[config.mk]
export PLATFORM = asap7
export DESIGN_NAME = ifio_mux
export DESIGN_NICKNAME = d
export VERILOG_FILES = /design/src/rtl/ifio_mux.sv
export SDC_FILE = /design/constraint.sdc
export NUM_CORES = 1
export LEC_CHECK = 0
export CAP_MARGIN = 20
export CORE_MARGIN = 2
export CORE_UTILIZATION = 49
export CORNER = WC
export DETAILED_ROUTE_END_ITERATION = 7
export DONT_BUFFER_PORTS = 1
export GPL_TIMING_DRIVEN = 0
export PLACE_DENSITY = 0.66
export SLEW_MARGIN = 20
export SYNTH_ARGS = -nofsm -noshare
export SYNTH_HDL_FRONTEND = slang
export SYNTH_SLANG_ARGS = --single-unit
[constraint.sdc]
# times in ps, capacitances in fF
create_clock -name clk -period 1390 [get_ports clk]
set_clock_uncertainty 15 [all_clocks]
set_input_delay 0 -clock clk [delete_from_list [all_inputs] [get_ports clk]]
set_output_delay 0 -clock clk [all_outputs]
set_load 3 [all_outputs]
[src/rtl/ifio_mux.sv]
// ifio_mux: NCH-channel FIFO-buffered round-robin beat multiplexer onto one registered output
//   clk, rst_n                  : clock, asynchronous active-low reset
//   in_valid/in_ready/in_last   : per-channel handshake and end-of-packet (NCH bits each)
//   in_data                     : channel c at bits [c*DW +: DW]
//   out_valid/out_ready         : output handshake
//   out_data/out_last/out_chan  : output beat, end-of-packet, source channel
//   Define IFIO_MUX_LOCK_EN to keep the grant on one channel until its last beat is loaded.
module ifio_mux #(
  parameter int NCH   = 4,
  parameter int DW    = 32,
  parameter int DEPTH = 4,
  localparam int CW   = (NCH > 1) ? $clog2(NCH) : 1,
  localparam int AW   = $clog2(DEPTH),
  localparam int OW   = AW + 1
) (
  input  logic              clk,
  input  logic              rst_n,
  input  logic [NCH-1:0]    in_valid,
  output logic [NCH-1:0]    in_ready,
  input  logic [NCH*DW-1:0] in_data,
  input  logic [NCH-1:0]    in_last,
  output logic              out_valid,
  input  logic              out_ready,
  output logic [DW-1:0]     out_data,
  output logic              out_last,
  output logic [CW-1:0]     out_chan
);
  logic [DW:0]   mem_q [NCH][DEPTH];
  logic [AW-1:0] wp_q [NCH], wp_d [NCH], rp_q [NCH], rp_d [NCH];
  logic [OW-1:0] cnt_q [NCH], cnt_d [NCH];
  logic [NCH-1:0] wr, rd;
  logic          out_valid_q, out_valid_d, out_last_q, out_last_d;
  logic [DW-1:0] out_data_q, out_data_d;
  logic [CW-1:0] out_chan_q, out_chan_d, rr_q, rr_d, gnt, idx, nxt;
  logic          load_en, found, pop;
  logic [DW:0]   head;
`ifdef IFIO_MUX_LOCK_EN
  logic          lock_q, lock_d;
  logic [CW-1:0] lock_ch_q, lock_ch_d;
`endif
  assign out_valid = out_valid_q;
  assign out_data  = out_data_q;
  assign out_last  = out_last_q;
  assign out_chan  = out_chan_q;
  always_comb begin
    load_en = !out_valid_q || out_ready;
    found = 1'b0;
    gnt = '0;
    idx = '0;
    // first non-empty channel at or after rr_q, wrapping
    for (int k = 0; k < NCH; k++) begin
      idx = CW'((int'(rr_q) + k) % NCH);
      if (!found && cnt_q[idx] != '0) begin
        found = 1'b1;
        gnt = idx;
      end
    end
`ifdef IFIO_MUX_LOCK_EN
    // a locked channel owns the output even when empty (bubble)
    if (lock_q) begin
      found = cnt_q[lock_ch_q] != '0;
      gnt = lock_ch_q;
    end
`endif
    pop = load_en && found;
    head = mem_q[gnt][rp_q[gnt]];
    nxt = (gnt == CW'(NCH - 1)) ? '0 : gnt + 1'b1;
    out_valid_d = load_en ? found : out_valid_q;
    out_data_d = pop ? head[DW-1:0] : out_data_q;
    out_last_d = pop ? head[DW] : out_last_q;
    out_chan_d = pop ? gnt : out_chan_q;
`ifdef IFIO_MUX_LOCK_EN
    rr_d = (pop && head[DW]) ? nxt : rr_q;
    lock_d = pop ? !head[DW] : lock_q;
    lock_ch_d = pop ? gnt : lock_ch_q;
`else
    rr_d = pop ? nxt : rr_q;
`endif
    for (int c = 0; c < NCH; c++) begin
      in_ready[c] = cnt_q[c] != OW'(DEPTH);
      wr[c] = in_valid[c] && in_ready[c];
      rd[c] = pop && gnt == CW'(c);
      wp_d[c] = wr[c] ? wp_q[c] + 1'b1 : wp_q[c];
      rp_d[c] = rd[c] ? rp_q[c] + 1'b1 : rp_q[c];
      cnt_d[c] = cnt_q[c] + OW'(wr[c]) - OW'(rd[c]);
    end
  end
  always_ff @(posedge clk) begin
    for (int c = 0; c < NCH; c++)
      if (wr[c]) mem_q[c][wp_q[c]] <= {in_last[c], in_data[c*DW +: DW]};
  end
  always_ff @(posedge clk or negedge rst_n) begin
    if (!rst_n) begin
      out_valid_q <= 1'b0;
      out_data_q <= '0;
      out_last_q <= 1'b0;
      out_chan_q <= '0;
      rr_q <= '0;
`ifdef IFIO_MUX_LOCK_EN
      lock_q <= 1'b0;
      lock_ch_q <= '0;
`endif
      for (int c = 0; c < NCH; c++) begin
        wp_q[c] <= '0;
        rp_q[c] <= '0;
        cnt_q[c] <= '0;
      end
    end else begin
      out_valid_q <= out_valid_d;
      out_data_q <= out_data_d;
      out_last_q <= out_last_d;
      out_chan_q <= out_chan_d;
      rr_q <= rr_d;
`ifdef IFIO_MUX_LOCK_EN
      lock_q <= lock_d;
      lock_ch_q <= lock_ch_d;
`endif
      for (int c = 0; c < NCH; c++) begin
        wp_q[c] <= wp_d[c];
        rp_q[c] <= rp_d[c];
        cnt_q[c] <= cnt_d[c];
      end
    end
  end
endmodule

[asap7_excerpts/config.mk]
# Some lines of asap7/config.mk
# The design's config.mk overrides what is set with ?=.
export DONT_USE_CELLS          = *x1p*_ASAP7* *xp*_ASAP7*
export DONT_USE_CELLS          += SDF* ICG*
export MIN_ROUTING_LAYER       ?= M2
export MIN_CLK_ROUTING_LAYER   ?= M4
export MAX_ROUTING_LAYER       ?= M7
[asap7_excerpts/tech.lef]
# Some lines of asap7/lef/asap7_tech_1x_201209.lef
LAYER M2
  TYPE ROUTING ;
  DIRECTION HORIZONTAL ;
  WIDTH 0.018 ;
  PITCH 0.045 0.036 ;
END M2
LAYER M3
  TYPE ROUTING ;
  DIRECTION VERTICAL ;
  PITCH 0.036 ;
  WIDTH 0.018 ;
END M3
LAYER M4
  TYPE ROUTING ;
  DIRECTION HORIZONTAL ;
  PITCH 0.048 ;
  WIDTH 0.024 ;
END M4
LAYER M5
  TYPE ROUTING ;
  DIRECTION VERTICAL ;
  PITCH 0.048 ;
  WIDTH 0.024 ;
END M5
LAYER M6
  TYPE ROUTING ;
  DIRECTION HORIZONTAL ;
  PITCH 0.064 ;
  WIDTH 0.032 ;
END M6
LAYER M7
  TYPE ROUTING ;
  DIRECTION VERTICAL ;
  PITCH 0.064 ;
  WIDTH 0.032 ;
  TYPE ROUTING ;
  DIRECTION VERTICAL ;
END M7
# Some lines of asap7/lef/asap7sc7p5t_28_R_1x_220121a.lef
SITE asap7sc7p5t
  CLASS CORE ;
  SIZE 0.054 BY 0.270 ;
END asap7sc7p5t
[asap7_excerpts/setRC.tcl]
# Some lines of asap7/setRC.tcl
# Resistance in kohm and capacitance in fF, per um of wire. Final timing uses extracted values instead.
set_layer_rc -layer M2 -resistance 4.62311E-02 -capacitance 1.84542E-01
set_layer_rc -layer M3 -resistance 3.63251E-02 -capacitance 1.53955E-01
set_layer_rc -layer M4 -resistance 2.03083E-02 -capacitance 1.89434E-01
set_layer_rc -layer M5 -resistance 1.93005E-02 -capacitance 1.71593E-01
set_layer_rc -layer M6 -resistance 1.18619E-02 -capacitance 1.76146E-01
set_layer_rc -layer M7 -resistance 1.25311E-02 -capacitance 1.47030E-01
set_wire_rc -signal -resistance 3.23151E-02 -capacitance 1.73323E-01
set_wire_rc -clock -resistance 5.13971E-02 -capacitance 1.44549E-01
[asap7_excerpts/cells.lib]
/* An excerpt, not the whole library; the values are those that the flow read. Cells: for some kinds
   of gate, the type with the most instances after synthesis of the first run. Some cells of the
   worst setup path after synthesis of the first run are included. Some of that path's arcs have
   their delay table, in full. Of an arc's conditions, only those that set its delay on the path are
   kept. The other tables are samples, cut to their first index points. All files have the units and
   conditions of the first. Other cells, attributes and tables are omitted. */
/* asap7/lib/NLDM/asap7sc7p5t_AO_RVT_SS_nldm_211120.lib.gz */
library (asap7sc7p5t_AO_RVT_SS_nldm_211120) {
  delay_model : table_lookup;
  capacitive_load_unit (1,ff);
  leakage_power_unit : "1pW";
  time_unit : "1ps";
  voltage_unit : "1V";
  input_threshold_pct_fall : 50;
  input_threshold_pct_rise : 50;
  nom_temperature : 100;
  nom_voltage : 0.63;
  output_threshold_pct_fall : 50;
  output_threshold_pct_rise : 50;
  slew_lower_threshold_pct_fall : 10;
  slew_lower_threshold_pct_rise : 10;
  slew_upper_threshold_pct_fall : 90;
  slew_upper_threshold_pct_rise : 90;
  operating_conditions (PVT_0P63V_100C) {
    process : 1;
    temperature : 100;
    voltage : 0.63;
  }
  cell (AO21x1_ASAP7_75t_R) {
    area : 0.08748;
    leakage_power () {
      value : 1595.57;
    }
    pin (Y) {
      direction : output;
      function : "(A1 * A2) + (B)";
    }
    pin (A1) {
      direction : input;
      capacitance : 0.514506;
      rise_capacitance : 0.514506;
      fall_capacitance : 0.50706;
    }
    pin (A2) {
      direction : input;
      capacitance : 0.528252;
      rise_capacitance : 0.528014;
      fall_capacitance : 0.528252;
    }
    pin (B) {
      direction : input;
      capacitance : 0.529141;
      rise_capacitance : 0.525341;
      fall_capacitance : 0.529141;
    }
  }
}
/* asap7/lib/NLDM/asap7sc7p5t_SEQ_RVT_SS_nldm_220123.lib */
library (asap7sc7p5t_SEQ_RVT_SS_nldm_220123) {
  power_lut_template (passive_power_template_7x1) {
    variable_1 : input_transition_time;
  }
  cell (DFFHQNx1_ASAP7_75t_R) {
    area : 0.2916;
    leakage_power () {
      value : 3148.24;
    }
    pin (QN) {
      direction : output;
      function : "IQN";
    }
    pin (CLK) {
      direction : input;
      capacitance : 0.446638;
      rise_capacitance : 0.446567;
      fall_capacitance : 0.446638;
      internal_power () {
        when : "(!D * !QN)";
        fall_power (passive_power_template_7x1) {
          index_1 ("5, 10");
          values ( \
            "0.451302, 0.449199" \
          );
        }
      }
    }
    pin (D) {
      direction : input;
      capacitance : 0.524726;
      rise_capacitance : 0.524726;
      fall_capacitance : 0.518657;
    }
    ff (IQN,IQNN) {
      clocked_on : "CLK";
      next_state : "!D";
    }
  }
}
/* asap7/lib/NLDM/asap7sc7p5t_SIMPLE_RVT_SS_nldm_211120.lib.gz */
library (asap7sc7p5t_SIMPLE_RVT_SS_nldm_211120) {
  lu_table_template (delay_template_7x7_x1) {
    variable_1 : input_net_transition;
    variable_2 : total_output_net_capacitance;
  }
  cell (AND2x2_ASAP7_75t_R) {
    area : 0.08748;
    leakage_power () {
      value : 2258.46;
    }
    pin (Y) {
      direction : output;
      function : "(A * B)";
      timing () {
        related_pin : "B";
        timing_sense : positive_unate;
        timing_type : combinational;
        cell_fall (delay_template_7x7_x1) {
          index_1 ("5, 10, 20, 40, 80, 160, 320");
          index_2 ("1.44, 2.88, 5.76, 11.52, 23.04, 46.08, 92.16");
          values ( \
            "28.4799, 33.1928, 41.1152, 55.6228, 83.7529, 139.663, 251.243", \
            "30.1334, 34.8366, 42.7967, 57.3146, 85.4659, 141.352, 252.937", \
            "33.7086, 38.4094, 46.3877, 60.9097, 89.1309, 145.002, 256.54", \
            "40.9098, 45.5245, 53.4123, 67.8477, 96.0312, 151.862, 263.44", \
            "52.0512, 57.0897, 65.2995, 79.9126, 107.983, 163.351, 274.894", \
            "67.3305, 72.7524, 81.4372, 96.4364, 124.595, 180.207, 290.629", \
            "87.5312, 93.6967, 103.125, 118.586, 147.11, 203.057, 314.595" \
          );
        }
      }
    }
    pin (A) {
      direction : input;
      capacitance : 0.447496;
      rise_capacitance : 0.447496;
      fall_capacitance : 0.437154;
    }
    pin (B) {
      direction : input;
      capacitance : 0.490388;
      rise_capacitance : 0.489888;
      fall_capacitance : 0.490388;
    }
  }
  cell (FAx1_ASAP7_75t_R) {
    area : 0.20412;
    pin (CON) {
      direction : output;
      function : "(!A * !B) + (!A * !CI) + (!B * !CI)";
      timing () {
        related_pin : "CI";
        timing_sense : negative_unate;
        timing_type : combinational;
        when : "(!A * B)";
        cell_rise (delay_template_7x7_x1) {
          index_1 ("5, 10, 20, 40, 80, 160, 320");
          index_2 ("0.72, 1.44, 2.88, 5.76, 11.52, 23.04, 46.08");
          values ( \
            "27.9516, 37.3704, 55.892, 92.704, 166.124, 312.832, 606.115", \
            "29.31, 38.8267, 57.3897, 94.336, 167.778, 314.371, 607.774", \
            "32.0129, 41.5366, 60.1928, 97.097, 170.549, 317.345, 610.632", \
            "38.159, 47.5405, 66.3862, 103.154, 176.615, 323.43, 616.578", \
            "48.9991, 60.1423, 78.7871, 115.905, 189.378, 335.944, 628.896", \
            "62.8874, 77.562, 102.234, 142.413, 215.432, 362.049, 653.64", \
            "81.2644, 100.136, 133.055, 185.991, 268.186, 413.807, 706.208" \
          );
        }
      }
    }
    pin (SN) {
      direction : output;
      function : "(A * B * !CI) + (A * !B * CI) + (!A * B * CI) + (!A * !B * !CI)";
    }
    pin (A) {
      direction : input;
      capacitance : 1.68142;
      rise_capacitance : 1.68142;
      fall_capacitance : 1.67812;
    }
    pin (B) {
      direction : input;
      capacitance : 1.83977;
      rise_capacitance : 1.83875;
      fall_capacitance : 1.83977;
    }
    pin (CI) {
      direction : input;
      capacitance : 1.3961;
      rise_capacitance : 1.3915;
      fall_capacitance : 1.3961;
    }
  }
  cell (NOR2x1_ASAP7_75t_R) {
    area : 0.08748;
    leakage_power () {
      value : 1352.53;
    }
    pin (Y) {
      direction : output;
      function : "(!A * !B)";
    }
    pin (A) {
      direction : input;
      capacitance : 0.940205;
      rise_capacitance : 0.913092;
      fall_capacitance : 0.940205;
    }
    pin (B) {
      direction : input;
      capacitance : 0.955654;
      rise_capacitance : 0.955654;
      fall_capacitance : 0.953931;
    }
  }
}
Cells and area after synthesis of the first run, for the excerpt's cell types
cells by type
  cell type                      number  area of all instances (sq um)
  AO21x1                         730     63.860
  NOR2x1                         533     46.627
  DFFHQNx1                       528     153.965
  AND2x2                         304     26.594
  FAx1                           4       0.816
  types not in the excerpt (27)  779     102.439
  total                          2878    394.302

Slew, load and delay along the worst setup path after synthesis of the first run
OpenSTA, ideal clock, no wires.

start of the path
  path kind = reg-to-reg
  launch clock arrival = 0.0 ps

arcs
  cell type    timing arc  transitions  input transition (ps)  fanout  load (fF)  cell delay (ps)  output arrival (ps)
  DFFASRHQNx1  CLK->QN     rise->rise   0.0                    5       4.84       110.4            110.4
  AND3x1       B->Y        rise->rise   88.5                   3       1.54       57.8             168.2
  OA22x2       B2->Y       rise->rise   33.0                   3       2.13       41.5             209.7
  BUFx3        A->Y        rise->rise   24.0                   10      4.96       37.0             246.7
  OA21x2       B->Y        rise->rise   29.8                   5       2.53       42.1             288.8
  BUFx2        A->Y        rise->rise   27.7                   10      5.06       45.1             333.9
  BUFx2        A->Y        rise->rise   41.6                   10      5.66       51.8             385.7
  AND3x1       A->Y        rise->rise   45.9                   2       1.64       50.9             436.6
  XOR2x2       A->Y        rise->fall   34.1                   2       1.26       46.7             483.3
  AND2x2       B->Y        fall->fall   18.0                   1       1.40       32.9             516.2
  FAx1         CI->CON     fall->rise   15.3                   1       0.90       33.1             549.3
  XNOR2x2      A->Y        rise->fall   66.6                   1       0.77       65.4             614.7
  XNOR2x2      B->Y        fall->rise   16.4                   1       0.53       42.4             657.1

end of the path
  arrival time = 657.1 ps
  data required time = 1340.7 ps
  slack = 683.6 ps

==> flow_metrics.py, run 1 <==
metrics = {
    "clock_tree": {
        "hold_buffers": 654,
        "cts_sinks": 594,
        "cts_buffer_depth": 3,
        "htreeDepth": 2,
        "clk_pin_slew_worst_paths_ps": 26,
        "cts_setup_buffers": 0,
        "cts_root_buf": "BUFx8",
        "clk-insertion-delay-late_ps": 142,
        "numCtsBuffers": 35,
        "cts_tree": "built",
    },
    "run_status": {
        "status": "finished, final reports clean",
    },
    "timing": {
        "rsz0062_at_grt": "no",
        "max_slew_margin_pct": 14.5,
        "fmax_mhz": 1210,
        "period_needed_ps": 829,
        "period_share_pct": 59.6,
        "setup_viol": 0,
        "hold_viol_final": 0,
        "worst_pin_slew_ps": 274,
        "tns_ps": 0,
        "slew_violations": 0,
    },
    "floorplan": {
        "core_um2": 795,
        "die_y_um": 32.4,
        "die_w_um": 32.4,
        "rows": 104,
        "start_util_pct": 49.6,
        "die-area_um2": 1050,
        "ios": 179,
    },
    "route": {
        "antenna_left": 0,
        "m3_length_mm": 6.81,
        "wire_per_inst_um": 3.27,
        "drt_wl_total_mm": 14.1,
        "dr.pass1.iters": 6,
        "wirelength_m2_mm": 4.63,
        "vias_per_cell": 8.10,
        "drt_iter0_markers": 938,
        "m4_length_mm": 2.13,
        "vias": 35000,
        "drc": 0,
    },
    "synthesis": {
        "syn_area_per_cell_um2": 0.137,
        "ys_types": 32,
        "syn_area_um2": 394,
        "yosysTopAreaCell": "DFFHQNx1",
        "netlist_instances": 2878,
        "seq_area_frac_synth_pct": 45.4,
        "synth_top_area_share_pct": 39.0,
        "synth-seq-cells": 594,
        "yosysWarnings": 1,
        "ys_top_cells_by_area": "DFFHQNx1 (39%), AO21x1 (16%), NOR2x1 (12%)",
    },
    "final_layout": {
        "n_antenna_cell": 0,
        "fin_nets": 4181,
        "final_layout_size_suffix_gt1_share_pct": 45.6,
        "mostFrequentLayoutCell": "BUFx2",
        "layout_common_cells": "BUFx2 (1297), AO21x1 (730), NOR2x1 (533), DFFHQNx1 (528), AND2x2 (304)",
        "synthToLayoutAreaGrowth_pct": 25.9,
    },
    "global_routing": {
        "grt_overflow": 0,
        "grt_max_degree": 57,
        "grt_pass1_wl_mm": 18.8,
        "grt_use_total_pct": 15.1,
        "grt_pass1_vias": 28900,
    },
    "critical_path": {
        "critical_path_required_ps": 1479,
        "crit_path_end_kind": "flip-flop",
        "crit_arrival_ps": 918,
        "crit_type": "flip-flop to flip-flop",
        "startpoint_type": "flip-flop",
        "crit_fanout": 10,
    },
    "place": {
        "io_buffer_count": 0,
        "place_congestion": 0.645,
        "dpl.hpwl_mm": 9.47,
    },
    "job": {
        "cap_violations": 0,
    },
    "min_path": {
        "hold_class": "primary input to async pin",
    },
}
-- cell families after synthesis --
kind of cell    synth area share (%)
buf+inv                         5.48
compound gates                  28.0
xor+xnor                        1.22
simple gates                    19.7
fa+ha+maj                      0.207
other cells                   0.0111
flops                           45.4
-- through the flow --
stage	instance area, µm²	util, %	hold slack [ps]	setup slack [ps]	cells
final	496	62.5	1.36	561	4325
after global routing	496	62.5	-0.153	560	4325
after CTS	467	58.7	-146	581	3921
after detailed placement	405	50.9	-38.8	583	3204
after global placement	405	50.9	-38.9	591	3204
after floorplan	397	-	-43.2	684	2943
-- path summary, 6_finish.rpt --
kind,depth (start not counted),endpoint,slack (ps),from
setup / recovery,12,cnt_q[2]$_DFF_PN0_,561,cnt_q[7]$_DFF_PN0_
hold / removal,7,out_data[2]$_DFFE_PN0P_,1,rst_n
setup reg to reg,12,cnt_q[2]$_DFF_PN0_,561,cnt_q[7]$_DFF_PN0_
hold reg to reg,2,mem_q[2][93]$_DFFE_PP_,91,mem_q[2][93]$_DFFE_PP_
max in group asynchronous,8,out_data[24]$_DFFE_PN0P_,1221,rst_n
min in group clk,6,mem_q[2][79]$_DFFE_PP_,2,in_data[77]
-- registers in the layout, indices dropped and copies added (netlist names) --
| register | flops |
|---|---|
| cnt_q | 12 |
| mem_q | 528 |
| out_chan | 2 |
| out_data | 32 |
| out_last | 1 |
| out_valid | 1 |
| rp_q | 8 |
| rr_q | 2 |
| wp_q | 8 |
-- worst max-delay path: stages, from the launching register on --
cell         delay (ps)
DFFASRHQNx1         115
AND3x2               70
OA22x2               46
BUFx3                51
OA21x2               55
BUFx2                67
BUFx2                76
AND3x1               62
XOR2x2               49
AND2x2               33
FAx1                 35
XNOR2x2              67
XNOR2x2              43
-- layer usage --
metal	vias up	global-route usage, %	part of all wire (%)
M7	-	0.122	0.092
M1	12200	-	-
M3	3383	30.8	48
M6	2	0	0.050
M2	19000	33.6	33
M5	8	3.81	3.8
M4	443	5.27	15
-- synthesized netlist by cell type (all sizes together) --
cell and count:
AND2 305, AND3 26, AO21 730, AO221 134
AO31 1, AOI21 8, AOI211 3, AOI221 33
BUF 253, DFFASRHQN 66, DFFHQN 528, FA 4
INV 61, NAND2 3, NAND3 2, NOR2 534
OA21 3, OA211 71, OA22 66, OAI21 3
OR2 1, OR3 4, OR4 8, TIEHI 1
XNOR2 24, XOR2 6
-- cell type report --
cell class | count | area (µm²)
tap | 261 | 7.61
clock inverter | 6 | 0.569
sequential | 594 | 179
clock buffer | 57 | 13.6
multi-input combinational | 1969 | 194
inverter | 61 | 2.67
tie | 66 | 2.89
timing repair buffer | 1058 | 77.3
buffer | 253 | 19.0
fill | 3952 | 298
Power of run 1 is left out: the tool's default activity adds up to more than one toggle a clock period on the data nets, which glitch-free logic cannot reach.
==> inputs of run 2 (changes only) <==
--- a/config.mk
+++ b/config.mk
@@ -12,7 +12,7 @@
 export DETAILED_ROUTE_END_ITERATION = 7
 export DONT_BUFFER_PORTS = 1
 export GPL_TIMING_DRIVEN = 0
-export PLACE_DENSITY = 0.66
+export PLACE_DENSITY = 0.69
 export SLEW_MARGIN = 20
 export SYNTH_ARGS = -nofsm -noshare
 export SYNTH_HDL_FRONTEND = slang
==> constraint.sdc (replaced) <==
# times in ps, capacitances in fF
create_clock -name clk -period 711 [get_ports clk]
set_clock_uncertainty 15 [all_clocks]
set_input_delay 0 -clock clk [delete_from_list [all_inputs] [get_ports clk]]
set_output_delay 0 -clock clk [all_outputs]
set_load 3 [all_outputs]
==> run 2 against run 1 <==
Net effect:
- core utilization rose by 0.057 points
- cell count down 0.28%
- non-clock buffer count down 12
- wire length fell by 1.4%
- global-route usage is 0.20 points lower
- via count increased by 0.28%
- setup slack lost 560 ps
- critical path depth did not move
==> flow_metrics.py, run 2 (synthesis results as in run 1) <==
metrics = {
    "run_status": {
        "status": "finished, final reports clean",
    },
    "timing": {
        "worst_pin_slew_ps": 151,
        "worst_slack_ps": 2.73,
        "period_needed_ps": 708,
        "setup_viol": 0,
        "tns_ps": 0,
        "period_share_pct": 99.6,
        "max_slew_margin_pct": 52.8,
        "hold_viol_final": 0,
        "slew_violations": 0,
        "fmax_mhz": 1410,
    },
    "critical_path": {
        "crit_type": "flip-flop to flip-flop",
        "path_buf_inv": 5,
        "cpMostUsedCell": "BUFx6f",
        "worstSetupEndpoint": "cnt_q[7]$_DFF_PN0_",
        "cp_cell_sequence": "NAND3x1 > OA211x2 > BUFx6f > OAI21x1 > BUFx4f > BUFx6f > BUFx3 > AND3x1 > XOR2x2 > AND2x2 > FAx1 > INVx1",
        "ff2ff_path_depth": 12,
        "crit_arrival_ps": 792,
        "max_stage_delay_ps": 106,
        "cp_slowest_cell": "DFFASRHQNx1",
        "crit_fanout": 10,
        "crit_path_end_kind": "flip-flop",
        "r2r_setup_slack_ps": 3,
        "path_depth": 12,
        "crit_family": "buffers and inverters",
        "worstReg2RegStart": "cnt_q[4]$_DFF_PN0_",
        "r2r_end": "cnt_q[7]$_DFF_PN0_",
        "critical_path_required_ps": 795,
        "crit_start": "cnt_q[4]$_DFF_PN0_",
        "startpoint_type": "flip-flop",
    },
    "clock_tree": {
        "numCtsBuffers": 35,
        "clk_pin_slew_worst_paths_ps": 25,
        "cts_root_buf": "BUFx8",
        "clk-insertion-delay-late_ps": 140,
        "cts_buffer_depth": 3,
        "cts_sinks": 594,
        "htreeDepth": 2,
        "cts_tree": "built",
    },
    "route": {
        "drc": 0,
        "drt_iter0_markers": 837,
        "antenna_left": 0,
        "dr.pass1.iters": 5,
        "vias": 35100,
        "drt_wl_total_mm": 13.9,
        "vias_per_cell": 8.14,
        "wire_per_inst_um": 3.23,
    },
    "final_layout": {
        "fin_nets": 4169,
        "n_fill_cell": 3936,
        "largest_reg_flops": 528,
        "final_layout_size_suffix_gt1_share_pct": 45.5,
        "mostFrequentLayoutCell": "BUFx2",
        "synthToLayoutAreaGrowth_pct": 26.0,
        "n_antenna_cell": 0,
        "layout_common_cells": "BUFx2 (1271), AO21x1 (729), NOR2x1 (533), DFFHQNx1 (528), AND2x2 (304)",
    },
    "min_path": {
        "holdCritStartpoint": "in_data[43]",
        "hold_class": "primary input to flip-flop",
    },
    "place": {
        "io_buffer_count": 0,
        "dpl.hpwl_mm": 9.40,
        "pre_cts_slack_ps": -96.0,
        "place_congestion": 0.644,
    },
    "global_routing": {
        "grt_pass1_vias": 29000,
        "grt_pass1_wl_mm": 18.6,
        "grt_max_degree": 49,
        "grt_overflow": 0,
        "grt_use_total_pct": 14.9,
    },
    "job": {
        "cap_violations": 0,
    },
    "floorplan": {
        "die-area_um2": 1050,
        "die_y_um": 32.4,
        "ios": 179,
        "rows": 104,
        "start_util_pct": 49.6,
        "die_w_um": 32.4,
        "core_um2": 795,
    },
}
[run 2: cell count changes in the layout (fill, tap and decap cells not counted), sizes merged]
cell,change
CKINVDC,+1
INV,+5
BUF,-18
[run 2: what timing repair did]
item,4_1_cts,5_1_grt
setup buffers,16,6
endpoints found under the hold margin,627,297
hold buffers,658,369
endpoints found under the setup margin,40,33
pin swaps,3,0
cloned,0,0
[run 2: through the flow]
| stage | cells | hold WS [ps] | area [µm²] | util [%] |
|---|---|---|---|---|
| after floorplan | 2943 | -43.2 | 397 | - |
| after global placement | 3204 | -37.2 | 405 | 50.9 |
| after detailed placement | 3204 | -37.2 | 405 | 50.9 |
| after CTS | 3938 | -146 | 469 | 59.0 |
| after global routing | 4313 | -0.322 | 497 | 62.5 |
| final | 4313 | 0.903 | 497 | 62.5 |
[run 2: cell type report]
cell class / instances / area, µm² / area share, %
buffer: 250 / 19.0 / 3.83
clock buffer: 51 / 13.7 / 2.76
clock inverter: 12 / 1.28 / 0.258
inverter: 61 / 2.67 / 0.537
multi-input combinational: 1969 / 194 / 39.0
sequential: 594 / 179 / 36.0
tap: 261 / 7.61 / 1.53
tie: 66 / 2.89 / 0.581
timing repair buffer: 1049 / 76.8 / 15.5
[run 2: per-layer routing]
layer  global-route usage, %  wire, µm
M7                         0         0
M6                         0        11
M5                      4.48       588
M4                      5.19      2340
M3                      30.0      6630
M2                      33.2      4360
[run 2: worst min path at each step]
stage / cells past startpoint / end / slack (ps)
after floorplan: 0 / cnt_q[0]$_DFF_PN0_ / -43
after global placement: 0 / wp_q[3]$_DFFE_PN0P_ / -37
after detailed placement: 0 / wp_q[3]$_DFFE_PN0P_ / -37
after CTS: 1 / mem_q[3][54]$_DFFE_PP_ / -146
after global routing: 6 / mem_q[0][12]$_DFFE_PP_ / -0.3
final: 6 / mem_q[1][11]$_DFFE_PP_ / 0.9
[run 2: tightest hold or removal path, stage by stage]
cell and delay (ps):
BUFx2 23, BUFx2 26, BUFx2 26, BUFx2 28, BUFx2 35, AO21x1 34
Power of run 2 is left out for the same reason.
==> inputs of run 3 (changes only) <==
--- a/config.mk
+++ b/config.mk
@@ -9,6 +9,7 @@
 export CORE_MARGIN = 2
 export CORE_UTILIZATION = 49
 export CORNER = WC
+export CTS_BUF_LIST = BUFx4_ASAP7_75t_R
 export DETAILED_ROUTE_END_ITERATION = 7
 export DONT_BUFFER_PORTS = 1
 export GPL_TIMING_DRIVEN = 0
==> run 3 against run 2 <==
Net effect:
- hold slack better by 5.8 ps
- wire length increased by 3.4%
- highest routed layer is now M7
- register-to-register slack better by 3 ps
- critical path depth shrank 1
==> flow_metrics.py, run 3 (synthesis results as in run 1) <==
metrics = {
    "route": {
        "vias": 36500,
        "drt_wl_total_mm": 14.4,
        "dr.pass1.iters": 6,
        "drc": 0,
        "vias_per_cell": 7.95,
        "wire_per_inst_um": 3.14,
        "antenna_left": 0,
        "drt_iter0_markers": 815,
    },
    "final_layout": {
        "n_antenna_cell": 0,
        "synthToLayoutAreaGrowth_pct": 29.7,
        "layout_common_cells": "BUFx2 (1425), AO21x1 (729), NOR2x1 (533), DFFHQNx1 (528), AND2x2 (304)",
        "fin_nets": 4399,
        "largest_reg_flops": 528,
        "mostFrequentLayoutCell": "BUFx2",
        "final_layout_size_suffix_gt1_share_pct": 49.0,
    },
    "clock_tree": {
        "cts_sinks": 594,
        "numCtsBuffers": 105,
        "clk_pin_slew_worst_paths_ps": 28,
        "cts_root_buf": "BUFx4",
        "cts_buffer_depth": 3,
        "cts_tree": "built",
        "htreeDepth": 3,
        "clk-insertion-delay-late_ps": 175,
    },
    "critical_path": {
        "crit_type": "flip-flop to flip-flop",
        "critical_path_required_ps": 835,
        "crit_path_end_kind": "flip-flop",
        "cp_cell_sequence": "AND3x1 > OA22x2 > BUFx3 > OA21x2 > BUFx3 > AND3x1 > XOR2x2 > AND2x2 > FAx1 > XNOR2x2 > XNOR2x2",
        "worstReg2RegStart": "cnt_q[11]$_DFF_PN0_",
        "r2r_end": "cnt_q[2]$_DFF_PN0_",
        "crit_fanout": 10,
        "r2r_setup_slack_ps": 5,
        "cp_slowest_cell": "DFFASRHQNx1",
        "ff2ff_path_depth": 11,
        "startpoint_type": "flip-flop",
        "crit_arrival_ps": 830,
        "max_stage_delay_ps": 106,
    },
    "timing": {
        "period_share_pct": 99.2,
        "period_needed_ps": 706,
        "tns_ps": 0,
        "setup_viol": 0,
        "max_slew_margin_pct": 48.1,
        "hold_viol_final": 0,
        "fmax_mhz": 1420,
        "hold_slack_ps": 6.70,
        "worst_pin_slew_ps": 166,
        "slew_violations": 0,
    },
    "global_routing": {
        "grt_use_total_pct": 15.3,
        "grtUsagem3_pct": 30.2,
        "use_m4_pct": 5.16,
        "grt_max_degree": 67,
        "use_m2_pct": 34.2,
        "grt_overflow": 0,
        "grt_busiest_layer": "M2",
        "grt_pass1_wl_mm": 19.1,
        "grt_pass1_vias": 30000,
    },
    "min_path": {
        "hold-path-endpoint": "mem_q[0][40]$_DFFE_PP_",
        "whs_path_depth": 8,
        "hold_class": "primary input to flip-flop",
        "holdCritStartpoint": "in_data[7]",
    },
    "floorplan": {
        "core_um2": 795,
        "ios": 179,
        "die_y_um": 32.4,
        "rows": 104,
        "die-area_um2": 1050,
        "die_w_um": 32.4,
        "start_util_pct": 49.6,
    },
    "place": {
        "io_buffer_count": 0,
        "place_congestion": 0.644,
        "dpl.hpwl_mm": 9.40,
    },
    "job": {
        "cap_violations": 0,
    },
    "run_status": {
        "status": "finished, final reports clean",
    },
}
[run 3: cell count changes in the layout (fill, tap and decap cells not counted), moves of 5 or more]
cell / change
INVx2: +7
INVx3: -7
BUFx8: -7
BUFx4f: -5
BUFx4: +168
BUFx2: +154
BUFx16f: -32
[run 3: per-layer routing]
metal  up-vias  wire [µm]
M7           -          2
M6           5          7
M5          19        703
M4         566       2490
M3        3929       6750
M2       19300       4440
M1       12600          -
[run 3: worst max-delay path by stage]
stage | slack, ps | endpoint | cells past startpoint | startpoint
2_1_floorplan | 5 | cnt_q[2]$_DFF_PN0_ | 12 | cnt_q[10]$_DFF_PN0_
3_3_place_gp | -88 | cnt_q[5]$_DFF_PN0_ | 12 | cnt_q[10]$_DFF_PN0_
3_5_place_dp | -96 | cnt_q[5]$_DFF_PN0_ | 12 | cnt_q[10]$_DFF_PN0_
4_1_cts | 0.8 | cnt_q[11]$_DFF_PN0_ | 12 | cnt_q[8]$_DFF_PN0_
5_1_grt | -2 | cnt_q[2]$_DFF_PN0_ | 11 | cnt_q[11]$_DFF_PN0_
6_report | 5 | cnt_q[2]$_DFF_PN0_ | 11 | cnt_q[11]$_DFF_PN0_
[run 3: timing repair]
| action | in CTS | in global routing |
|---|---|---|
| hold endpoints to repair | 659 | 344 |
| setup buffers | 14 | 6 |
| hold buffers | 679 | 511 |
| setup endpoints to repair | 40 | 38 |
| pin swaps | 3 | 0 |
[run 3: layout make-up]
type	count	area, µm²
clock inverters	10	0.671
tie cells	66	2.89
well taps	261	7.61
fillers	3938	283
plain buffers	249	19.0
multi-input cells	1969	194
flip-flops and latches	594	179
clock buffers	168	17.1
repair buffers	1210	88.7
inverters	61	2.67
[run 3: per-stage QoR]
| stage | cells | utilization (%) | instance area, µm² | setup slack (ps) |
|---|---|---|---|---|
| 2_1_floorplan | 2943 | - | 397 | 4.58 |
| 3_3_place_gp | 3204 | 50.9 | 405 | -88.1 |
| 3_5_place_dp | 3204 | 50.9 | 405 | -96.0 |
| 4_1_cts | 4072 | 59.6 | 474 | 0.796 |
| 5_1_grt | 4588 | 64.4 | 511 | -1.57 |
| 6_report | 4588 | 64.4 | 511 | 5.43 |
[run 3: worst max-delay path, delay by kind of cell, from the launching register on]
| kind | cells | cell delay [ps] |
|---|---|---|
| and+or+nand+nor | 3 | 145 |
| buffers and inverters | 2 | 102 |
| adders and majority gates | 1 | 40 |
| AOI/OAI and AO/OA | 2 | 99 |
| DFF | 1 | 106 |
| xor gates and xnor gates | 3 | 159 |
Power of run 3 is left out for the same reason.
